File: src/rtl/disp_scan_scheduler.sv
// Six-digit multiplexed display driver: a two-requester frame buffer feeding a
// scan engine that serialises one digit per dwell period into two 74HC595s.
module disp_scan_scheduler #(
  parameter int SCK_DIV = 8,
  parameter int DWELL   = 5210
) (
  input  logic       clk,
  input  logic       reset,
  input  logic       a_req,
  input  logic [2:0] a_addr,
  input  logic [7:0] a_data,
  input  logic       b_req,
  input  logic [2:0] b_addr,
  input  logic [7:0] b_data,
  output logic       a_ack,
  output logic       b_ack,
  output logic       wr_err,
  input  logic       blank,
  output logic       databit,
  output logic       shcp,
  output logic       stcp,
  output logic       enable,
  output logic       busy,
  output logic [2:0] digit_idx
);

  localparam int FRAME_MIN = 33 * SCK_DIV + 1;
  localparam int DIV_W     = (SCK_DIV > 1) ? $clog2(SCK_DIV) : 1;
  localparam int DWL_W     = $clog2(((DWELL > FRAME_MIN) ? DWELL : FRAME_MIN) + 2);
  localparam logic [DIV_W-1:0] DIV_LAST   = DIV_W'(SCK_DIV - 1);
  localparam logic [DWL_W-1:0] DWELL_LAST = DWL_W'(DWELL - 1);
  localparam logic [DIV_W-1:0] DIV_ZERO   = {DIV_W{1'b0}};
  localparam logic [DWL_W-1:0] DWL_ZERO   = {DWL_W{1'b0}};
  localparam bit SKIP_WAIT = (DWELL <= FRAME_MIN);

  typedef enum logic [2:0] {S_IDLE, S_LOAD, S_SHIFT, S_LATCH, S_WAIT} state_t;

  logic [7:0]       frame_r [6];
  logic [2:0]       loss_r, loss_n_s;
  logic             grant_a_s, grant_b_s;
  logic [2:0]       wr_addr_s;
  logic [7:0]       wr_data_s;
  logic             a_ack_r, b_ack_r, wr_err_r;

  state_t           state_r, state_n;
  logic [DIV_W-1:0] div_r, div_n;
  logic             half_r, half_n;
  logic [3:0]       bit_r, bit_n;
  logic [DWL_W-1:0] dwell_r, dwell_n;
  logic [2:0]       digit_r, digit_n, digit_inc_s;
  logic [15:0]      word_r, word_n;
  logic             busy_r, shcp_r, stcp_r, databit_r, enable_r;

  // Grant selection; B's loss count tops out at 4 because the 4th loss forces a B win.
  always_comb begin
    grant_a_s = 1'b0;
    grant_b_s = 1'b0;
    loss_n_s  = loss_r;
    if (a_req && b_req) begin
      if (loss_r == 3'd4) begin
        grant_b_s = 1'b1;
        loss_n_s  = 3'd0;
      end else begin
        grant_a_s = 1'b1;
        loss_n_s  = loss_r + 3'd1;
      end
    end else if (a_req) begin
      grant_a_s = 1'b1;
    end else if (b_req) begin
      grant_b_s = 1'b1;
      loss_n_s  = 3'd0;
    end else begin
      grant_a_s = 1'b0;
    end
    wr_addr_s = grant_b_s ? b_addr : a_addr;
    wr_data_s = grant_b_s ? b_data : a_data;
  end

  // Frame buffer, ack pulses and loss counter.
  always_ff @(posedge clk or posedge reset) begin
    if (reset) begin
      for (int i = 0; i < 6; i++) frame_r[i] <= 8'hFF;
      loss_r   <= 3'd0;
      a_ack_r  <= 1'b0;
      b_ack_r  <= 1'b0;
      wr_err_r <= 1'b0;
    end else begin
      loss_r   <= loss_n_s;
      a_ack_r  <= grant_a_s;
      b_ack_r  <= grant_b_s;
      wr_err_r <= (grant_a_s || grant_b_s) && (wr_addr_s > 3'd5);
      if ((grant_a_s || grant_b_s) && (wr_addr_s <= 3'd5)) begin
        frame_r[wr_addr_s] <= wr_data_s;
      end else begin
        loss_r <= loss_n_s;
      end
    end
  end

  assign digit_inc_s = (digit_r == 3'd5) ? 3'd0 : digit_r + 3'd1;

  // Scan next-state; dwell_r counts cycles since LOAD entry.
  always_comb begin
    state_n = state_r;
    div_n   = div_r;
    half_n  = half_r;
    bit_n   = bit_r;
    dwell_n = dwell_r + 1'b1;
    digit_n = digit_r;
    word_n  = word_r;
    case (state_r)
      S_IDLE: begin
        state_n = S_LOAD;
        dwell_n = DWL_ZERO;
      end
      S_LOAD: begin
        state_n = S_SHIFT;
        word_n  = {6'b100000 >> digit_r, 2'b00, blank ? 8'hFF : frame_r[digit_r]};
        div_n   = DIV_ZERO;
        half_n  = 1'b0;
        bit_n   = 4'd0;
      end
      S_SHIFT: begin
        if (div_r == DIV_LAST) begin
          div_n = DIV_ZERO;
          if (half_r) begin
            half_n = 1'b0;
            if (bit_r == 4'd15) state_n = S_LATCH;
            else bit_n = bit_r + 4'd1;
          end else begin
            half_n = 1'b1;
          end
        end else begin
          div_n = div_r + 1'b1;
        end
      end
      S_LATCH: begin
        if (div_r == DIV_LAST) begin
          div_n = DIV_ZERO;
          if (SKIP_WAIT) begin
            state_n = S_LOAD;
            digit_n = digit_inc_s;
            dwell_n = DWL_ZERO;
          end else begin
            state_n = S_WAIT;
          end
        end else begin
          div_n = div_r + 1'b1;
        end
      end
      S_WAIT: begin
        if (dwell_r >= DWELL_LAST) begin
          state_n = S_LOAD;
          digit_n = digit_inc_s;
          dwell_n = DWL_ZERO;
        end else begin
          state_n = S_WAIT;
        end
      end
      default: state_n = S_IDLE;
    endcase
  end

  // Scan state register; pin outputs are registered from the next-state view so they align with state_r.
  always_ff @(posedge clk or posedge reset) begin
    if (reset) begin
      state_r   <= S_IDLE;
      div_r     <= DIV_ZERO;
      half_r    <= 1'b0;
      bit_r     <= 4'd0;
      dwell_r   <= DWL_ZERO;
      digit_r   <= 3'd0;
      word_r    <= 16'h0000;
      busy_r    <= 1'b0;
      shcp_r    <= 1'b0;
      stcp_r    <= 1'b0;
      databit_r <= 1'b0;
      enable_r  <= 1'b1;
    end else begin
      state_r   <= state_n;
      div_r     <= div_n;
      half_r    <= half_n;
      bit_r     <= bit_n;
      dwell_r   <= dwell_n;
      digit_r   <= digit_n;
      word_r    <= word_n;
      busy_r    <= (state_n == S_LOAD) || (state_n == S_SHIFT) || (state_n == S_LATCH);
      shcp_r    <= (state_n == S_SHIFT) && half_n;
      stcp_r    <= (state_n == S_LATCH);
      databit_r <= (state_n == S_SHIFT) && word_n[4'd15 - bit_n];
      if ((state_r == S_LATCH) && (state_n != S_LATCH)) enable_r <= 1'b0;
      else enable_r <= enable_r;
    end
  end

  assign a_ack     = a_ack_r;
  assign b_ack     = b_ack_r;
  assign wr_err    = wr_err_r;
  assign databit   = databit_r;
  assign shcp      = shcp_r;
  assign stcp      = stcp_r;
  assign enable    = enable_r;
  assign busy      = busy_r;
  assign digit_idx = digit_r;

endmodule

File: config.mk
export PLATFORM = asap7
export DESIGN_NAME = disp_scan_scheduler
export DESIGN_NICKNAME = d
export VERILOG_FILES = /design/src/rtl/disp_scan_scheduler.sv
export SDC_FILE = /design/constraint.sdc
export NUM_CORES = 1
export LEC_CHECK = 0
export BUFFER_PORTS_ARGS = -buffer_cell BUFx2_ASAP7_75t_R
export CAP_MARGIN = 0
export CORE_MARGIN = 2.5
export CORE_UTILIZATION = 40
export CORNER = TC
export DETAILED_ROUTE_END_ITERATION = 8
export PLACE_DENSITY = 0.64
export SYNTH_ARGS = -nofsm -noshare
export SYNTH_HDL_FRONTEND = slang
export SYNTH_SLANG_ARGS = --single-unit
File: constraint.sdc
# times in ps, capacitances in fF
create_clock -name clk -period 480 [get_ports clk]
set_input_delay 24 -clock clk [delete_from_list [all_inputs] [get_ports clk]]
set_output_delay 24 -clock clk [all_outputs]
set_load 1 [all_outputs]
File: asap7_excerpts/config.mk
# Some lines of asap7/config.mk
# A value set with ?= is a default, which the design's own settings replace.
export DONT_USE_CELLS          = *x1p*_ASAP7* *xp*_ASAP7*
export DONT_USE_CELLS          += SDF* ICG*
export PLACE_DENSITY ?= 0.60
export MIN_ROUTING_LAYER       ?= M2
export MIN_CLK_ROUTING_LAYER   ?= M4
export MAX_ROUTING_LAYER       ?= M7
File: asap7_excerpts/tech.lef
# Some lines of asap7/lef/asap7_tech_1x_201209.lef
LAYER M2
  TYPE ROUTING ;
  DIRECTION HORIZONTAL ;
  WIDTH 0.018 ;
  PITCH 0.045 0.036 ;
END M2
LAYER M3
  TYPE ROUTING ;
  DIRECTION VERTICAL ;
  PITCH 0.036 ;
  WIDTH 0.018 ;
END M3
LAYER M4
  TYPE ROUTING ;
  DIRECTION HORIZONTAL ;
  PITCH 0.048 ;
  WIDTH 0.024 ;
END M4
LAYER M5
  TYPE ROUTING ;
  DIRECTION VERTICAL ;
  PITCH 0.048 ;
  WIDTH 0.024 ;
END M5
LAYER M6
  TYPE ROUTING ;
  DIRECTION HORIZONTAL ;
  PITCH 0.064 ;
  WIDTH 0.032 ;
END M6
LAYER M7
  TYPE ROUTING ;
  DIRECTION VERTICAL ;
  PITCH 0.064 ;
  WIDTH 0.032 ;
  TYPE ROUTING ;
  DIRECTION VERTICAL ;
END M7
# Some lines of asap7/lef/asap7sc7p5t_28_R_1x_220121a.lef
SITE asap7sc7p5t
  CLASS CORE ;
  SIZE 0.054 BY 0.270 ;
END asap7sc7p5t
File: asap7_excerpts/setRC.tcl
# Some lines of asap7/setRC.tcl
# kohm/um and fF/um, for estimates until the routed wires are extracted.
set_layer_rc -layer M2 -resistance 4.62311E-02 -capacitance 1.84542E-01
set_layer_rc -layer M3 -resistance 3.63251E-02 -capacitance 1.53955E-01
set_layer_rc -layer M4 -resistance 2.03083E-02 -capacitance 1.89434E-01
set_layer_rc -layer M5 -resistance 1.93005E-02 -capacitance 1.71593E-01
set_layer_rc -layer M6 -resistance 1.18619E-02 -capacitance 1.76146E-01
set_layer_rc -layer M7 -resistance 1.25311E-02 -capacitance 1.47030E-01
set_wire_rc -signal -resistance 3.23151E-02 -capacitance 1.73323E-01
set_wire_rc -clock -resistance 5.13971E-02 -capacitance 1.44549E-01
File: asap7_excerpts/cells.lib
/* Excerpt of the cell library that the flow read, with its values unchanged. Cells: for some kinds
   of gate, the type with the most total area after synthesis of run 1. Some cells of the worst
   setup path after layout of run 1 are included. Some of that path's arcs have their delay table,
   with only the index points near the path's slews and loads. Of an arc's conditions, only those
   that set its delay on the path are kept. The other tables are samples, cut to their first index
   points. All files have the units and conditions of the first. Other cells, attributes and tables
   are omitted. */
/* asap7/lib/NLDM/asap7sc7p5t_AO_RVT_TT_nldm_211120.lib.gz */
library (asap7sc7p5t_AO_RVT_TT_nldm_211120) {
  delay_model : table_lookup;
  capacitive_load_unit (1,ff);
  leakage_power_unit : "1pW";
  time_unit : "1ps";
  voltage_unit : "1V";
  input_threshold_pct_fall : 50;
  input_threshold_pct_rise : 50;
  nom_temperature : 25;
  nom_voltage : 0.7;
  output_threshold_pct_fall : 50;
  output_threshold_pct_rise : 50;
  slew_lower_threshold_pct_fall : 10;
  slew_lower_threshold_pct_rise : 10;
  slew_upper_threshold_pct_fall : 90;
  slew_upper_threshold_pct_rise : 90;
  operating_conditions (PVT_0P7V_25C) {
    process : 1;
    temperature : 25;
    voltage : 0.7;
  }
  lu_table_template (delay_template_7x7_x1) {
    variable_1 : input_net_transition;
    variable_2 : total_output_net_capacitance;
  }
  cell (AO21x1_ASAP7_75t_R) {
    area : 0.08748;
    pin (Y) {
      direction : output;
      function : "(A1 * A2) + (B)";
      timing () {
        related_pin : "B";
        timing_sense : positive_unate;
        timing_type : combinational;
        when : "(!A1 * A2)";
        cell_fall (delay_template_7x7_x1) {
          index_1 ("10, 20");
          index_2 ("2.88, 5.76, 11.52");
          values ( \
            "30.3734, 40.0511, 58.8442", \
            "32.9208, 42.6057, 61.4042" \
          );
        }
      }
    }
    pin (A1) {
      direction : input;
      capacitance : 0.556025;
      rise_capacitance : 0.556025;
      fall_capacitance : 0.547479;
    }
    pin (A2) {
      direction : input;
      capacitance : 0.57002;
      rise_capacitance : 0.57002;
      fall_capacitance : 0.56961;
    }
    pin (B) {
      direction : input;
      capacitance : 0.570737;
      rise_capacitance : 0.56451;
      fall_capacitance : 0.570737;
    }
  }
  cell (AOI21x1_ASAP7_75t_R) {
    area : 0.11664;
    leakage_power () {
      value : 126.959;
    }
    pin (Y) {
      direction : output;
      function : "(!A1 * !B) + (!A2 * !B)";
    }
    pin (A1) {
      direction : input;
      capacitance : 1.11252;
      rise_capacitance : 1.09883;
      fall_capacitance : 1.11252;
    }
    pin (A2) {
      direction : input;
      capacitance : 0.963289;
      rise_capacitance : 0.963289;
      fall_capacitance : 0.962465;
    }
    pin (B) {
      direction : input;
      capacitance : 1.13437;
      rise_capacitance : 1.13437;
      fall_capacitance : 1.1324;
    }
  }
}
/* asap7/lib/NLDM/asap7sc7p5t_INVBUF_RVT_TT_nldm_220122.lib.gz */
library (asap7sc7p5t_INVBUF_RVT_TT_nldm_211120) {
  lu_table_template (delay_template_7x7_x1) {
    variable_1 : input_net_transition;
    variable_2 : total_output_net_capacitance;
  }
  cell (INVx1_ASAP7_75t_R) {
    area : 0.04374;
    pin (Y) {
      direction : output;
      function : "!A";
      timing () {
        related_pin : "A";
        timing_sense : negative_unate;
        timing_type : combinational;
        cell_fall (delay_template_7x7_x1) {
          index_1 ("20, 40");
          index_2 ("5.76, 11.52, 23.04");
          values ( \
            "27.697, 46.399, 83.5346", \
            "35.049, 53.655, 90.7296" \
          );
        }
      }
    }
    pin (A) {
      direction : input;
      capacitance : 0.619928;
      rise_capacitance : 0.619928;
      fall_capacitance : 0.619647;
    }
  }
}
/* asap7/lib/NLDM/asap7sc7p5t_OA_RVT_TT_nldm_211120.lib.gz */
library (asap7sc7p5t_OA_RVT_TT_nldm_211120) {
  lu_table_template (delay_template_7x7_x1) {
    variable_1 : input_net_transition;
    variable_2 : total_output_net_capacitance;
  }
  cell (OA21x2_ASAP7_75t_R) {
    area : 0.10206;
    leakage_power () {
      value : 177.822;
    }
    pin (Y) {
      direction : output;
      function : "(A1 * B) + (A2 * B)";
    }
    pin (A1) {
      direction : input;
      capacitance : 0.554684;
      rise_capacitance : 0.547145;
      fall_capacitance : 0.554684;
    }
    pin (A2) {
      direction : input;
      capacitance : 0.584891;
      rise_capacitance : 0.583924;
      fall_capacitance : 0.584891;
    }
    pin (B) {
      direction : input;
      capacitance : 0.572654;
      rise_capacitance : 0.572654;
      fall_capacitance : 0.565111;
    }
  }
  cell (OAI21x1_ASAP7_75t_R) {
    area : 0.11664;
    pin (Y) {
      direction : output;
      function : "(!A1 * !A2) + (!B)";
      timing () {
        related_pin : "A2";
        timing_sense : negative_unate;
        timing_type : combinational;
        cell_rise (delay_template_7x7_x1) {
          index_1 ("10, 20");
          index_2 ("0.72, 1.44");
          values ( \
            "11.6909, 14.5349", \
            "14.1583, 17.2087" \
          );
        }
      }
    }
    pin (A1) {
      direction : input;
      capacitance : 1.1124;
      rise_capacitance : 1.1124;
      fall_capacitance : 1.09705;
    }
    pin (A2) {
      direction : input;
      capacitance : 0.952497;
      rise_capacitance : 0.952497;
      fall_capacitance : 0.952422;
    }
    pin (B) {
      direction : input;
      capacitance : 1.25069;
      rise_capacitance : 1.24855;
      fall_capacitance : 1.25069;
    }
  }
}
/* asap7/lib/NLDM/asap7sc7p5t_SEQ_RVT_TT_nldm_220123.lib */
library (asap7sc7p5t_SEQ_RVT_TT_nldm_220123) {
  lu_table_template (delay_template_7x7) {
    variable_1 : input_net_transition;
    variable_2 : total_output_net_capacitance;
  }
  power_lut_template (passive_power_template_7x1) {
    variable_1 : input_transition_time;
  }
  cell (DFFASRHQNx1_ASAP7_75t_R) {
    area : 0.37908;
    leakage_power () {
      value : 288.555;
    }
    pin (QN) {
      direction : output;
      function : "IQN";
      timing () {
        related_pin : "CLK";
        timing_sense : non_unate;
        timing_type : rising_edge;
        cell_fall (delay_template_7x7) {
          index_1 ("20, 40, 80");
          index_2 ("1.44, 2.88, 5.76, 11.52");
          values ( \
            "63.2169, 72.3062, 85.7377, 107.359", \
            "68.8819, 77.9739, 91.4094, 113.046", \
            "77.1001, 86.1947, 99.6339, 121.274" \
          );
        }
      }
    }
    pin (CLK) {
      direction : input;
      capacitance : 0.462899;
      rise_capacitance : 0.462899;
      fall_capacitance : 0.461096;
      internal_power () {
        when : "(!D * !RESETN * !SETN * !QN)";
        rise_power (passive_power_template_7x1) {
          index_1 ("5, 10");
          values ( \
            "0.267014, 0.264108" \
          );
        }
      }
    }
    pin (D) {
      direction : input;
      capacitance : 0.561679;
      rise_capacitance : 0.561679;
      fall_capacitance : 0.558755;
    }
    pin (RESETN) {
      direction : input;
      capacitance : 0.73979;
      rise_capacitance : 0.73979;
      fall_capacitance : 0.737324;
    }
    pin (SETN) {
      direction : input;
      capacitance : 1.07945;
      rise_capacitance : 1.07724;
      fall_capacitance : 1.07945;
    }
    ff (IQN,IQNN) {
      clear : "!SETN";
      clocked_on : "CLK";
      next_state : "!D";
      preset : "!RESETN";
    }
  }
}
/* asap7/lib/NLDM/asap7sc7p5t_SIMPLE_RVT_TT_nldm_211120.lib.gz */
library (asap7sc7p5t_SIMPLE_RVT_TT_nldm_211120) {
  lu_table_template (delay_template_7x7_x1) {
    variable_1 : input_net_transition;
    variable_2 : total_output_net_capacitance;
  }
  power_lut_template (power_template_7x7_x1) {
    variable_1 : input_transition_time;
    variable_2 : total_output_net_capacitance;
  }
  cell (AND3x1_ASAP7_75t_R) {
    area : 0.08748;
    pin (Y) {
      direction : output;
      function : "(A * B * C)";
      timing () {
        related_pin : "C";
        timing_sense : positive_unate;
        timing_type : combinational;
        cell_fall (delay_template_7x7_x1) {
          index_1 ("40, 80");
          index_2 ("0.72, 1.44");
          values ( \
            "25.9776, 28.7748", \
            "33.5416, 36.483" \
          );
        }
      }
    }
    pin (A) {
      direction : input;
      capacitance : 0.589755;
      rise_capacitance : 0.589102;
      fall_capacitance : 0.589755;
    }
    pin (B) {
      direction : input;
      capacitance : 0.553015;
      rise_capacitance : 0.553015;
      fall_capacitance : 0.541101;
    }
    pin (C) {
      direction : input;
      capacitance : 0.55229;
      rise_capacitance : 0.55229;
      fall_capacitance : 0.539277;
    }
  }
  cell (NAND2x1_ASAP7_75t_R) {
    area : 0.08748;
    leakage_power () {
      value : 91.2355;
    }
    pin (Y) {
      direction : output;
      function : "(!A) + (!B)";
      timing () {
        related_pin : "B";
        timing_sense : negative_unate;
        timing_type : combinational;
        cell_rise (delay_template_7x7_x1) {
          index_1 ("40, 80, 160, 320");
          index_2 ("0.72, 1.44");
          values ( \
            "17.7759, 22.5123", \
            "24.1527, 30.6965", \
            "33.4962, 42.2914", \
            "47.5216, 58.9688" \
          );
        }
      }
      internal_power () {
        related_pin : "B";
        rise_power (power_template_7x7_x1) {
          index_1 ("5, 10, 20");
          index_2 ("0.72, 1.44");
          values ( \
            "0.193895, 0.201608", \
            "0.186267, 0.19231", \
            "0.178721, 0.183319" \
          );
        }
      }
    }
    pin (A) {
      direction : input;
      capacitance : 0.990183;
      rise_capacitance : 0.990183;
      fall_capacitance : 0.953971;
    }
    pin (B) {
      direction : input;
      capacitance : 0.990331;
      rise_capacitance : 0.988843;
      fall_capacitance : 0.990331;
    }
  }
  cell (OR3x1_ASAP7_75t_R) {
    area : 0.08748;
    leakage_power () {
      value : 98.7865;
    }
    pin (Y) {
      direction : output;
      function : "(A) + (B) + (C)";
      timing () {
        related_pin : "B";
        timing_sense : positive_unate;
        timing_type : combinational;
        cell_fall (delay_template_7x7_x1) {
          index_1 ("20, 40, 80");
          index_2 ("11.52, 23.04");
          values ( \
            "69.9154, 107.366", \
            "74.5117, 111.955", \
            "82.1971, 119.682" \
          );
        }
      }
    }
    pin (A) {
      direction : input;
      capacitance : 0.591509;
      rise_capacitance : 0.591509;
      fall_capacitance : 0.589412;
    }
    pin (B) {
      direction : input;
      capacitance : 0.553062;
      rise_capacitance : 0.541743;
      fall_capacitance : 0.553062;
    }
    pin (C) {
      direction : input;
      capacitance : 0.553348;
      rise_capacitance : 0.540973;
      fall_capacitance : 0.553348;
    }
  }
}
Yosys cells after proc, flatten, opt, wreduce, memory -nomap -nowiden
Index checks and enable logic that the tools add are counted.

Shift-type cells: 1. Bitwise logic cells: 2. Muxes and demuxes: 41. Equal/unequal tests: 13. Reductions and logical operators: 16. Add/subtract/negate cells: 6. Magnitude comparators: 7.

Operators with widths (number): 48-bit bitwise mux (1); 8-bit two-way mux (5); 3-bit two-way mux (12); 13-bit case mux with 2 select lines (1); 8-bit binary-select mux with 3-bit select (1); 8-bit demux with 3-bit select (1); 16-bit two-way mux (1); 3-bit case mux with 5 select lines (1); 13-bit by 1-bit adder with 13-bit output, second input constant (1); 13-bit >= comparator, second input constant (1); 13-bit two-way mux (1); 3-bit by 2-bit == test with 1-bit output, second input constant (4); 3-bit == test, second input constant (4); 4-bit two-way mux (3); 1-bit two-way mux (10); 3-bit by 1-bit adder with 3-bit output, second input constant (3); 4-bit >= comparator, second input constant (2); 3-bit inverter with 4-bit output (2); 4-bit case mux with 2 select lines (1); 1-bit logical AND (7); 3-bit by 1-bit == test with 1-bit output, second input constant (2); 3-bit case mux with 2 select lines (1); 6-bit by 3-bit >> shifter with 6-bit output, first input constant (1); 4-bit by 5-bit < comparator with 1-bit output, second input constant (1); 15 further kinds (19).

Output and inout bits: 11. Logic and storage cells: 108. Bits of input ports: 27. Register bits: 102.

Longest topological paths before layout
Gate-level depths: netlist of run 1.

Word-level depth: 10. Gate-level depth with buffers: 11. Depth with buffers taken out: 9.

Worst setup path before layout of run 1
Ideal clock, no wire load.

Path kind: register to register. Start: register div_r[0]. End: register databit_r (netlist: databit). Buffers on the path: 2. Setup time: 18.8 ps. Stages on the path, launching flop included: 11. Clock period less this slack: 372.8 ps. Required time: 461.2 ps. Path slack: 107.2 ps. Data arrival time: 354.0 ps. Cell sequence: DFFASRHQNx1 BUFx6f OR4x1 OR5x1 OR3x1 OA211x2 BUFx4f AND2x2 OAI21x1 AND3x1 AO22x2.

Cells in the longest elaborated chain, start to end: 7. Elaborated cells on any way between the ends: 11. Classes of those cells: 1 x add/sub; 2 x eq/ne; 7 x mux; 1 x reduce/logical.

RTL lines: start: declaration (RTL line 46) `logic [DIV_W-1:0] div_r, div_n;`; start signal: assignment (RTL line 181) `div_r <= div_n;`; 3-bit == test (RTL line 124) `if (div_r == DIV_LAST) begin`; 4-bit two-way mux (RTL line 124); 4-bit case mux with 2 select lines (RTL line 111) `case (state_r)`; named net bit_n[2] (RTL line 48) `logic [3:0] bit_r, bit_n;`; 4-bit subtractor (RTL line 190) `databit_r <= (state_n == S_SHIFT) && word_n[4'd15 - bit_n];`; 1-bit binary-select mux with 4-bit select (RTL line 190); 1-bit two-way mux (not written as such) (RTL line 190); 1-bit logical AND (RTL line 190); end signal: assignment (RTL line 190); end: declaration (RTL line 52) `logic busy_r, shcp_r, stcp_r, databit_r, enable_r;`.

The timed path passes the listed nets, and every way through them passes these cells. The select of a mux whose other input is x is not followed. A chain may end at the register's enable or synchronous reset.

Worst setup path after layout of run 1
Start: register loss_r[1]. End: register frame_r[35] in the netlist's numbering.

Cells in the longest elaborated chain, start to end: 10. Elaborated cells on any way between the ends: 17. Classes of those cells: 3 x order compare; 1 x eq/ne; 9 x mux; 1 x bitwise; 3 x reduce/logical.

RTL lines: start: declaration (RTL line 39) `logic [2:0] loss_r, loss_n_s;`; start signal: assignment (RTL line 88) `loss_r <= loss_n_s;`; start signal: assignment (RTL line 95) `loss_r <= loss_n_s;`; 3-bit == test (*) (RTL line 60) `if (loss_r == 3'd4) begin`; 1-bit two-way mux (RTL line 60); 1-bit two-way mux (RTL line 59) `if (a_req && b_req) begin`; 3-bit two-way mux (RTL line 75) `wr_addr_s = grant_b_s ? b_addr : a_addr;`; 3-bit inverter with 4-bit output (not written as such) (RTL line 93) `frame_r[wr_addr_s] <= wr_data_s;`; 4-bit >= comparator (not written as such) / 4-bit by 1-bit < comparator with 1-bit output (equally long branches) (RTL line 93); 1-bit logical AND (not written as such) (RTL line 93); 8-bit two-way mux (not written as such) (RTL line 93); 8-bit demux with 3-bit select (RTL line 93); 48-bit bitwise mux (RTL line 93); end signal: indexed assignment (RTL line 93); end: declaration (RTL line 38) `logic [7:0] frame_r [6];`.

Mark *: on every way between the ends. The rest lies on a longest branch, timed or not.

Cells and area after synthesis of run 1, for the excerpt's cell types
Cells by type: DFFASRHQNx1 (number 102, area of all instances 38.666 um^2); NAND2x1 (number 74, area of all instances 6.474 um^2); OA21x2 (number 60, area of all instances 6.124 um^2); AOI21x1 (number 21, area of all instances 2.449 um^2); OR3x1 (number 28, area of all instances 2.449 um^2); OAI21x1 (number 18, area of all instances 2.100 um^2); AO21x1 (number 21, area of all instances 1.837 um^2); INVx1 (number 42, area of all instances 1.837 um^2); AND3x1 (number 20, area of all instances 1.750 um^2); types not in the excerpt (29) (number 156, area of all instances 15.659 um^2); total (number 542, area of all instances 79.344 um^2).

Slew, load and delay along the final worst setup path of run 1
With extracted wires. A load is pins plus wire; the timer also models wire resistance, so a delay can differ from the table's value at that load.

Path kind: register to register. Launch clock arrival: 70.5 ps.

Arcs: DFFASRHQNx1 (timing arc CLK->QN, edge in and out rise->fall, input wire delay 0.0 ps, slew at the input 37.1 ps, fanout 5, output load 4.50 fF, arc delay 84.4 ps, output arrival 154.9 ps); AND3x1 (timing arc C->Y, edge in and out fall->fall, input wire delay 0.4 ps, slew at the input 51.3 ps, fanout 1, output load 1.17 fF, arc delay 29.8 ps, output arrival 185.1 ps); OAI21x1 (timing arc A2->Y, edge in and out fall->rise, input wire delay 0.1 ps, slew at the input 12.3 ps, fanout 2, output load 1.37 fF, arc delay 14.9 ps, output arrival 200.1 ps); INVx1 (timing arc A->Y, edge in and out rise->fall, input wire delay 0.1 ps, slew at the input 21.1 ps, fanout 13, output load 8.06 fF, arc delay 35.1 ps, output arrival 235.2 ps); AND2x2 (timing arc B->Y, edge in and out fall->fall, input wire delay 0.9 ps, slew at the input 60.5 ps, fanout 2, output load 1.87 fF, arc delay 36.4 ps, output arrival 272.6 ps); AO21x1 (timing arc B->Y, edge in and out fall->fall, input wire delay 0.1 ps, slew at the input 13.1 ps, fanout 5, output load 3.17 fF, arc delay 31.9 ps, output arrival 304.6 ps); OR3x1 (timing arc B->Y, edge in and out fall->fall, input wire delay 0.3 ps, slew at the input 26.9 ps, fanout 16, output load 16.36 fF, arc delay 84.4 ps, output arrival 389.3 ps); NAND2x1 (timing arc B->Y, edge in and out fall->rise, input wire delay 5.1 ps, slew at the input 125.4 ps, fanout 1, output load 0.70 fF, arc delay 29.2 ps, output arrival 423.6 ps); OA21x2 (timing arc B->Y, edge in and out rise->rise, input wire delay 0.1 ps, slew at the input 31.2 ps, fanout 1, output load 0.78 fF, arc delay 25.8 ps, output arrival 449.4 ps).

Data arrival time: 449.5 ps. Required time: 530.0 ps. Path slack: 80.5 ps.

==> flow_metrics.py, run 1 <==
metrics = {
    "placed_design": {
        "numPortBuffers": 37,
        "hpwl_microns": 1100,
        "globalplace.congestion": 0.566,
        "placed_cells": 756,
    },
    "floorplanning": {
        "fp.dieW_microns": 19.1,
        "fp-row-count": 51,
        "dieHeight_microns": 19.1,
        "die-area_sq_um": 364,
        "design.core.area_sq_um": 193,
        "start_util_pct": 41.0,
        "ios": 38,
    },
    "synth": {
        "netlist_area_sq_um": 79.3,
        "synth_seq_cells": 102,
        "synthTopCellsByArea": "DFFASRHQNx1 49%, NAND2x1 8.2%, OA21x2 7.7%, AOI21x1 3.1%, OR3x1 3.1%",
        "ys_warn_count": 1,
        "synth_top_cell_by_area": "DFFASRHQNx1",
        "synth_top_area_share_pct": 48.7,
        "ys_seq_area_share_pct": 48.7,
        "syn_inst": 542,
        "async_flop_share_pct": 100,
        "postSynthAreaPerCell_sq_um": 0.146,
        "synth.distinct_cells": 38,
        "ys.flop_type": "DFFASRHQNx1",
    },
    "worst_setup_path": {
        "ff2ff_path_depth": 8,
        "path_class": "flip-flop to flip-flop",
        "crit_fanout": 16,
        "arrival_ps": 450,
        "start_kind": "flip-flop",
        "crit_required_ps": 530,
        "crit_path_end_kind": "flip-flop",
    },
    "clock_network": {
        "clockRootBuffer": "BUFx4",
        "cts_buffers": 9,
        "cts_buffer_depth": 2,
        "insertion_delay_ps": 71,
        "cts_tree": "built",
        "path_clk_slew_ps": 38,
        "clock_sinks": 102,
        "htreeDepth": 3,
        "post-cts-setup-buffers": 0,
        "hold_buffers": 6,
        "cts.repair.resized": 0,
    },
    "hold_path": {
        "hp-class": "input port to flip-flop",
        "hold_path_depth": 3,
    },
    "detailed_routing": {
        "wl_m3_microns": 725,
        "m4WireLength_microns": 152,
        "wl_per_cell_microns": 1.91,
        "wl_m2_microns": 578,
        "initialDrtViolationCount": 100,
        "totalWireLength_microns": 1490,
        "viasPerCell": 6.83,
        "firstDrtPassIters": 4,
        "drc": 0,
        "antenna_left": 0,
        "vias": 5323,
    },
    "global_routing": {
        "grt_usage_pct": 4.99,
        "grt_remaining_overflow": 0,
        "grt_pass1_vias": 4924,
        "grt_max_degree": 46,
        "grt_pass1_wl_microns": 2440,
    },
    "sta": {
        "tns_ps": 0,
        "fin_skew_ps": 8.02,
        "finalSetupViolCount": 0,
        "fmax_ghz": 2.50,
        "min_period_over_period_pct": 83.2,
        "relSlewSlack_pct": 46.5,
        "rsz0062_at_grt": "no",
        "hold_violations": 0,
        "tightest_slew_ps": 171,
        "final-max-slew-violation-count": 0,
        "finalCriticalPeriod_ps": 400,
    },
    "finish": {
        "syn_to_final_growth_pct": 14.1,
        "n_fill_cell": 942,
        "drive_gt1_share_pct": 29.2,
        "n_antenna_cell": 0,
        "fin_nets": 699,
        "fin_cells": 779,
    },
    "job": {
        "maxCapViolCount": 0,
    },
    "pwr": {
        "pwr_density_cell_nw_per_um2": 6230,
        "power.leakage_nw": 65.8,
        "ir_drop_mv": 1.80,
    },
    "outcome": {
        "outcome": "complete, no violations",
    },
}
-- synthesized netlist by cell type, types with 3 or more instances --
library cell  count
AOI21x1          21
OR4x1            13
AO21x1           21
INVx1            42
NOR2x1           11
NAND2x1          74
AND3x1           20
OR3x1            28
AND4x1           14
AOI211x1          3
OA21x2           60
AND2x2           24
BUFx2            27
XOR2x2            3
BUFx3             4
OA211x2          13
DFFASRHQNx1     102
OAI21x1          18
AOI22x1           3
OR2x2            20
-- metal layers --
| metal | up-vias | GRT usage (%) | share of wire (%) |
|---|---|---|---|
| M4 | 20 | 2.26 | 10 |
| M1 | 2003 | - | - |
| M6 | 0 | 0 | 0 |
| M5 | 0 | 1.19 | 2.1 |
| M2 | 3055 | 11.2 | 39 |
| M7 | - | 0 | 0 |
| M3 | 245 | 9.70 | 49 |
-- cell usage in the layout, fill, tap and decap left out, types with 2 or more instances in the layout --
master	instances
INVx3	2
OAI21x1	18
BUFx4	9
AOI21x1	21
DFFASRHQNx1	102
OR5x1	2
NAND2x1	74
AND3x1	20
BUFx10	2
CKINVDCx5p33	3
OAI22x1	2
INVx5	3
TIEHIx1	102
OA211x2	13
AO21x1	21
AOI211x1	3
OR4x1	13
AND2x2	24
AND4x1	14
OR2x2	20
AOI22x1	3
INVx1	41
OA21x2	60
BUFx2	44
XOR2x2	3
OR3x1	28
BUFx3	6
AND5x1	2
NOR2x1	11
-- critical path, cell delays in order, from the launching register on --
cell and delay (ps):
DFFASRHQNx1 84, AND3x1 30, OAI21x1 15, INVx1 35, AND2x2 36, AO21x1 32
OR3x1 84, NAND2x1 29, OA21x2 26
-- worst paths after layout --
kind                       slack [ps]  startpoint           to
setup reg to reg                   80   loss_r[1]  frame_r[35]
min in group asynchronous          16       reset   dwell_r[6]
hold / removal                      5   a_data[6]  frame_r[22]
setup / recovery                   80   loss_r[1]  frame_r[35]
max in group asynchronous         315       reset  frame_r[20]
hold reg to reg                    54  word_r[10]   word_r[10]
-- power breakdown --
group / switching (mW) / leakage, nW / internal, mW
clock network: 0.0929 / 2.37 / 0.0589
logic: 0.0567 / 45.3 / 0.0722
registers: 0.0297 / 18.1 / 0.254
total: 0.179 / 65.8 / 0.385
-- sequential cells by signal, indices dropped and copies added (netlist names) --
register   cells
div_r          3
bit_r          4
digit_idx      3
a_ack          1
state_r        3
half_r         1
databit        1
busy           1
stcp           1
frame_r       48
word_r        16
shcp           1
wr_err         1
enable         1
dwell_r       13
b_ack          1
loss_r         3
-- cells by family after synthesis --
kind of cell / after synthesis / synth area share, %
flops: 102 / 48.7
simple gates: 212 / 24.4
buf+inv: 77 / 5.79
compound gates: 146 / 20.2
xor+xnor: 4 / 0.809
other cells: 1 / 0.0551
-- metrics by stage --
stage,hold slack (ps),util [%],power (mW),setup WS [ps],instance area [sq um]
floorplan,52.2,-,0.403,107,83.8
global placement,55.0,45.3,0.416,95.7,87.6
detailed placement,54.9,45.3,0.418,91.3,87.6
CTS,1.60,46.8,0.567,84.0,90.5
global route,2.81,46.8,0.583,68.7,90.6
finish,5.47,46.8,0.564,80.5,90.6
-- final cells by class --
| class | count | area, sq um | area share (%) |
|---|---|---|---|
| sequential | 102 | 38.7 | 42.7 |
| multi-input combinational | 362 | 36.0 | 39.8 |
| tie | 102 | 4.46 | 4.93 |
| timing repair buffer | 51 | 3.88 | 4.28 |
| tap | 102 | 2.97 | 3.28 |
| inverter | 44 | 2.04 | 2.25 |
| clock buffer | 11 | 1.33 | 1.47 |
| clock inverter | 5 | 1.17 | 1.29 |
Power figures use the tool's default switching activity.
==> inputs of run 2 (changes only) <==
PLACE_DENSITY = 0.62   (was 0.64)
clock period = 390 ps   (was 480 ps; I/O delays follow)
==> run 2 against run 1 <==
- count of clock-buffer cells in the layout stayed put
- via count up 1.3%
- global-route usage rose by 0.29 points
- non-clock buffer count is 24 higher
- die area unchanged
- combinational power increased by 26%
- sequential share of layout area fell by 0.58 points
- sequential power up 23%
- worst hold slack improved by 2.3 ps
- highest routed layer unchanged
==> flow_metrics.py, run 2 (synthesis gave the netlist of run 1 again) <==
metrics = {
    "global_routing": {
        "grt_max_degree": 47,
        "grt_pass1_vias": 4985,
        "grt_remaining_overflow": 0,
        "grt_pass1_wl_microns": 2540,
        "grt_usage_pct": 5.28,
    },
    "clock_network": {
        "cts_buffer_depth": 2,
        "clock_sinks": 102,
        "cts_buffers": 9,
        "htreeDepth": 3,
        "cts_tree": "built",
        "insertion_delay_ps": 68,
        "path_clk_slew_ps": 29,
        "clockRootBuffer": "BUFx4",
    },
    "finish": {
        "fin_cells": 802,
        "fin_nets": 723,
        "drive_gt1_share_pct": 31.7,
        "top_regs": "frame_r: 48 flops, word_r: 16 flops, dwell_r: 13 flops",
        "largest_register_ffs": 48,
        "most-common-layout-cells": "102 x DFFASRHQNx1, 102 x TIEHIx1, 74 x NAND2x1",
        "largest-register": "frame_r",
        "n_antenna_cell": 0,
        "fin_area_sq_um": 91.8,
        "syn_to_final_growth_pct": 15.7,
        "fin_util_pct": 47.5,
        "n_fill_cell": 970,
    },
    "pwr": {
        "pwr_density_cell_nw_per_um2": 7460,
        "ir_drop_mv": 2.09,
        "power.leakage_nw": 70.0,
        "power_mw": 0.685,
    },
    "detailed_routing": {
        "firstDrtPassIters": 3,
        "vias": 5390,
        "wl_m2_microns": 622,
        "wl_m3_microns": 785,
        "initialDrtViolationCount": 153,
        "antenna_left": 0,
        "wl_per_cell_microns": 1.96,
        "totalWireLength_microns": 1580,
        "m4WireLength_microns": 138,
        "viasPerCell": 6.72,
        "drc": 0,
    },
    "sta": {
        "final-max-slew-violation-count": 0,
        "fmax_ghz": 2.65,
        "tns_ps": 0,
        "finalSetupViolCount": 0,
        "rsz0062_at_grt": "no",
        "tightest_slew_ps": 182,
        "relSlewSlack_pct": 43.2,
        "hold_violations": 0,
        "min_period_over_period_pct": 96.8,
        "finalCriticalPeriod_ps": 377,
        "fin_skew_ps": 5.30,
    },
    "floorplanning": {
        "start_util_pct": 41.0,
        "ios": 38,
        "fp.dieW_microns": 19.1,
        "dieHeight_microns": 19.1,
        "fp-row-count": 51,
        "die-area_sq_um": 364,
        "design.core.area_sq_um": 193,
    },
    "outcome": {
        "outcome": "complete, no violations",
    },
    "worst_setup_path": {
        "crit_required_ps": 441,
        "crit_path_end_kind": "flip-flop",
        "crit_fanout": 10,
        "crit_top_cell": "OA21x2",
        "start_kind": "flip-flop",
        "slowest_stage": "DFFASRHQNx1",
        "cp_cell_sequence": "BUFx3 > OR3x1 > OR4x1 > OA21x2 > OA21x2 > INVx3 > AND5x1 > OR4x1 > OA21x2 > AO22x2",
        "path_class": "flip-flop to flip-flop",
        "critPathLaunch": "div_r[0]",
        "cp_slowest_stage_delay_ps": 66,
        "arrival_ps": 428,
        "timing.rr.start": "div_r[0]",
    },
    "placed_design": {
        "place_area_sq_um": 89.3,
        "numPortBuffers": 37,
        "globalplace.congestion": 0.551,
        "placed_cells": 777,
        "hpwl_microns": 1190,
    },
    "hold_path": {
        "hp-class": "input port to flip-flop",
        "worstHoldStart": "a_data[1]",
    },
    "job": {
        "maxCapViolCount": 0,
    },
}
==> run 2: changes by cell type in the layout (fill, tap and decap cells not counted), sizes merged <==
| cell | previous run | this run |
|---|---|---|
| BUF | 62 | 86 |
| CKINVDC | 3 | 0 |
| INV | 46 | 48 |
==> run 2: final timing paths <==
check	cells after the start	slack (ps)	end
setup / recovery	10	13	databit
hold reg to reg	1	55	word_r[10]
max in group asynchronous	5	244	frame_r[35]
min in group asynchronous	4	20	state_r[2]
hold / removal	3	8	frame_r[25]
setup reg to reg	10	13	databit
==> run 2: critical path, delay by kind of cell, from the launching register on <==
| kind | cells | cell delay [ps] |
|---|---|---|
| AND/OR/NAND/NOR | 4 | 143 |
| AO/OA/AOI/OAI | 4 | 98 |
| flip-flops | 1 | 66 |
| buffers and inverters | 2 | 52 |
==> run 2: area by class of cell <==
class	instances	area (sq um)	share of cell area [%]
sequential	102	38.7	42.1
timing repair buffer	75	5.92	6.45
multi-input combinational	362	36.0	39.3
tie	102	4.46	4.86
clock inverter	4	0.350	0.381
clock buffer	11	1.33	1.45
tap	102	2.97	3.24
inverter	44	2.06	2.24
==> run 2: timing repair <==
action,CTS,global route
setup buffers,0,3
hold endpoints to repair,19,0
hold buffers,7,0
endpoints found under the setup margin,0,44
gates resized for setup,0,1
==> run 2: layer usage <==
metal / global-route usage [%] / part of all wire, %
M2: 11.5 / 39
M5: 1.34 / 1.8
M7: 0 / 0
M3: 10.7 / 50
M4: 2.10 / 8.8
M6: 0 / 0
==> run 2: where the power goes <==
| part | total [mW] | internal (mW) | switching, mW |
|---|---|---|---|
| Sequential | 0.349 | 0.313 | 0.0365 |
| Combinational | 0.162 | 0.0904 | 0.0716 |
| Clock | 0.174 | 0.0685 | 0.105 |
==> run 2: metrics by stage <==
step                      hold WS (ps)  setup WS, ps
after CTS                         5.39          4.33
final                             7.82          12.6
after detailed placement          54.5          12.6
after global routing              3.57          1.99
after global placement            54.1          15.0
after floorplan                   52.2          17.2
==> inputs of run 3 (changes only) <==
PLACE_DENSITY = 0.61   (was 0.62)
==> run 3 against run 2 <==
- count of clock-buffer cells in the layout down 2
- routed wire length down 3.3%
- first-iteration DRC count down 33%
- die area unchanged
- worst hold slack worse by 4.3 ps
- via count down 1.4%
- global-route usage down 0.15 points
- maximum frequency down 0.36%
- sequential share of layout area down 0.16 points
- utilization up 0.18 points
- flip-flop and latch count unchanged
- combinational power about the same
- critical endpoint unchanged
- largest cell class unchanged
==> flow_metrics.py, run 3 (synthesis gave the netlist of run 1 again) <==
metrics = {
    "sta": {
        "finalSetupViolCount": 0,
        "fin_skew_ps": 6.01,
        "final-max-slew-violation-count": 0,
        "tns_ps": 0,
        "fin_hold_ws_ps": 3.56,
        "fmax_ghz": 2.64,
        "finalCriticalPeriod_ps": 379,
        "tightest_slew_ps": 123,
        "rsz0062_at_grt": "no",
        "min_period_over_period_pct": 97.1,
        "hold_violations": 0,
        "relSlewSlack_pct": 61.6,
        "worst_slack_ps": 11.3,
    },
    "detailed_routing": {
        "viasPerCell": 6.62,
        "wl_per_cell_microns": 1.90,
        "initialDrtViolationCount": 103,
        "vias": 5315,
        "drc": 0,
        "firstDrtPassIters": 4,
        "antenna_left": 0,
        "totalWireLength_microns": 1520,
    },
    "global_routing": {
        "grt_pass1_vias": 4897,
        "grt_usage_pct": 5.13,
        "grt_pass1_wl_microns": 2480,
        "grt_max_degree": 43,
        "grt_remaining_overflow": 0,
    },
    "worst_setup_path": {
        "cp_slowest_stage_delay_ps": 76,
        "start_kind": "flip-flop",
        "crit_top_cell": "OR4x1",
        "path_class": "flip-flop to flip-flop",
        "crit_fanout": 7,
        "slowest_stage": "DFFASRHQNx1",
        "crit_path_end_kind": "flip-flop",
        "arrival_ps": 432,
        "crit_required_ps": 443,
        "cp_cell_sequence": "OR4x1 > OR5x1 > OR3x2 > NAND3x2 > AND3x1 > OR4x1 > OA21x2 > AO22x2",
    },
    "finish": {
        "largest-register": "frame_r",
        "most-common-layout-cells": "102 x DFFASRHQNx1, 102 x TIEHIx1, 74 x NAND2x1",
        "n_antenna_cell": 0,
        "fin_nets": 723,
        "drive_gt1_share_pct": 31.7,
        "syn_to_final_growth_pct": 16.1,
        "seqCellArea_sq_um": 38.7,
        "fin_util_pct": 47.7,
        "top_regs": "frame_r: 48 flops, word_r: 16 flops, dwell_r: 13 flops",
        "largest_register_ffs": 48,
        "multiInputGateArea_sq_um": 36.0,
        "n_fill_cell": 1002,
    },
    "placed_design": {
        "post-place-ws_ps": 13.3,
        "numPortBuffers": 37,
        "hpwl_microns": 1130,
        "globalplace.congestion": 0.560,
    },
    "outcome": {
        "outcome": "complete, no violations",
    },
    "job": {
        "maxCapViolCount": 0,
    },
    "floorplanning": {
        "design.core.area_sq_um": 193,
        "die-area_sq_um": 364,
        "fp.dieW_microns": 19.1,
        "start_util_pct": 41.0,
        "dieHeight_microns": 19.1,
        "fp-row-count": 51,
        "ios": 38,
    },
    "clock_network": {
        "cts_tree": "built",
        "cts_buffers": 9,
        "cts_buffer_depth": 2,
        "cts.repair.resized": 0,
        "path_clk_slew_ps": 32,
        "insertion_delay_ps": 70,
        "clockRootBuffer": "BUFx4",
        "clock_sinks": 102,
        "htreeDepth": 3,
    },
    "pwr": {
        "pwr_density_cell_nw_per_um2": 7440,
        "ir_drop_mv": 2.12,
        "power.leakage_nw": 69.9,
    },
    "hold_path": {
        "hp-class": "input port to asynchronous set/reset pin",
    },
}
## run 3: cell types whose count changed in the layout (fill, tap and decap cells not counted)
cell          delta
BUFx10           -2
INVx8            +1
INVx6            +1
INVx1            +1
CKINVDCx6p67     +1
BUFx6f           +3
BUFx2            +5
INVx2            -1
BUFx3            -8
INVx5            +2
INVx3            -2
## run 3: through the flow
| step | cell area [sq um] | instances | power (mW) |
|---|---|---|---|
| 6_report | 92.1 | 803 | 0.685 |
| 5_1_grt | 92.1 | 803 | 0.711 |
| 4_1_cts | 91.7 | 797 | 0.689 |
| 3_5_place_dp | 89.2 | 773 | 0.516 |
| 3_3_place_gp | 89.2 | 773 | 0.514 |
| 2_1_floorplan | 83.8 | 643 | 0.496 |
## run 3: critical path: cells and delay by family, from the launching register on
kind | cells | cell delay, ps
DFF | 1 | 76
and+or+nand+nor | 6 | 246
AOI/OAI and AO/OA | 2 | 41
## run 3: final cells by class
| type | count | area share, % |
|---|---|---|
| tie cells | 102 | 4.84 |
| clock buffers | 9 | 0.997 |
| well taps | 102 | 3.23 |
| inverters | 44 | 2.22 |
| multi-input cells | 362 | 39.1 |
| repair buffers | 75 | 6.53 |
| flip-flops and latches | 102 | 42.0 |
| clock inverters | 7 | 1.11 |
## run 3: metal layers
layer	wire length, microns	track usage [%]	vias up
M4	122	1.98	24
M3	750	9.85	214
M2	621	11.7	3026
M6	0	0	0
M1	-	-	2051
M5	29	1.51	0
M7	0	0	-
## run 3: timing repair
item / in CTS / in global routing
setup endpoints to repair: 0 / 1
hold buffers: 8 / 4
hold endpoints to repair: 41 / 5
setup buffers: 0 / 2
## run 3: report_power, final
group	switching [mW]	internal (mW)
combinational	0.0711	0.0910
sequential	0.0357	0.313
clock	0.120	0.0551
## run 3: worst paths after layout
path                       slack (ps)  cells past startpoint        from          end
min reg2reg                        53                      1  word_r[13]   word_r[13]
min in group clk                    6                      3   a_data[4]  frame_r[44]
max                                11                      8    div_r[2]      databit
min                                 4                      4       reset   dwell_r[4]
max reg2reg                        11                      8    div_r[2]      databit
max in group asynchronous         254                      5       reset  frame_r[12]
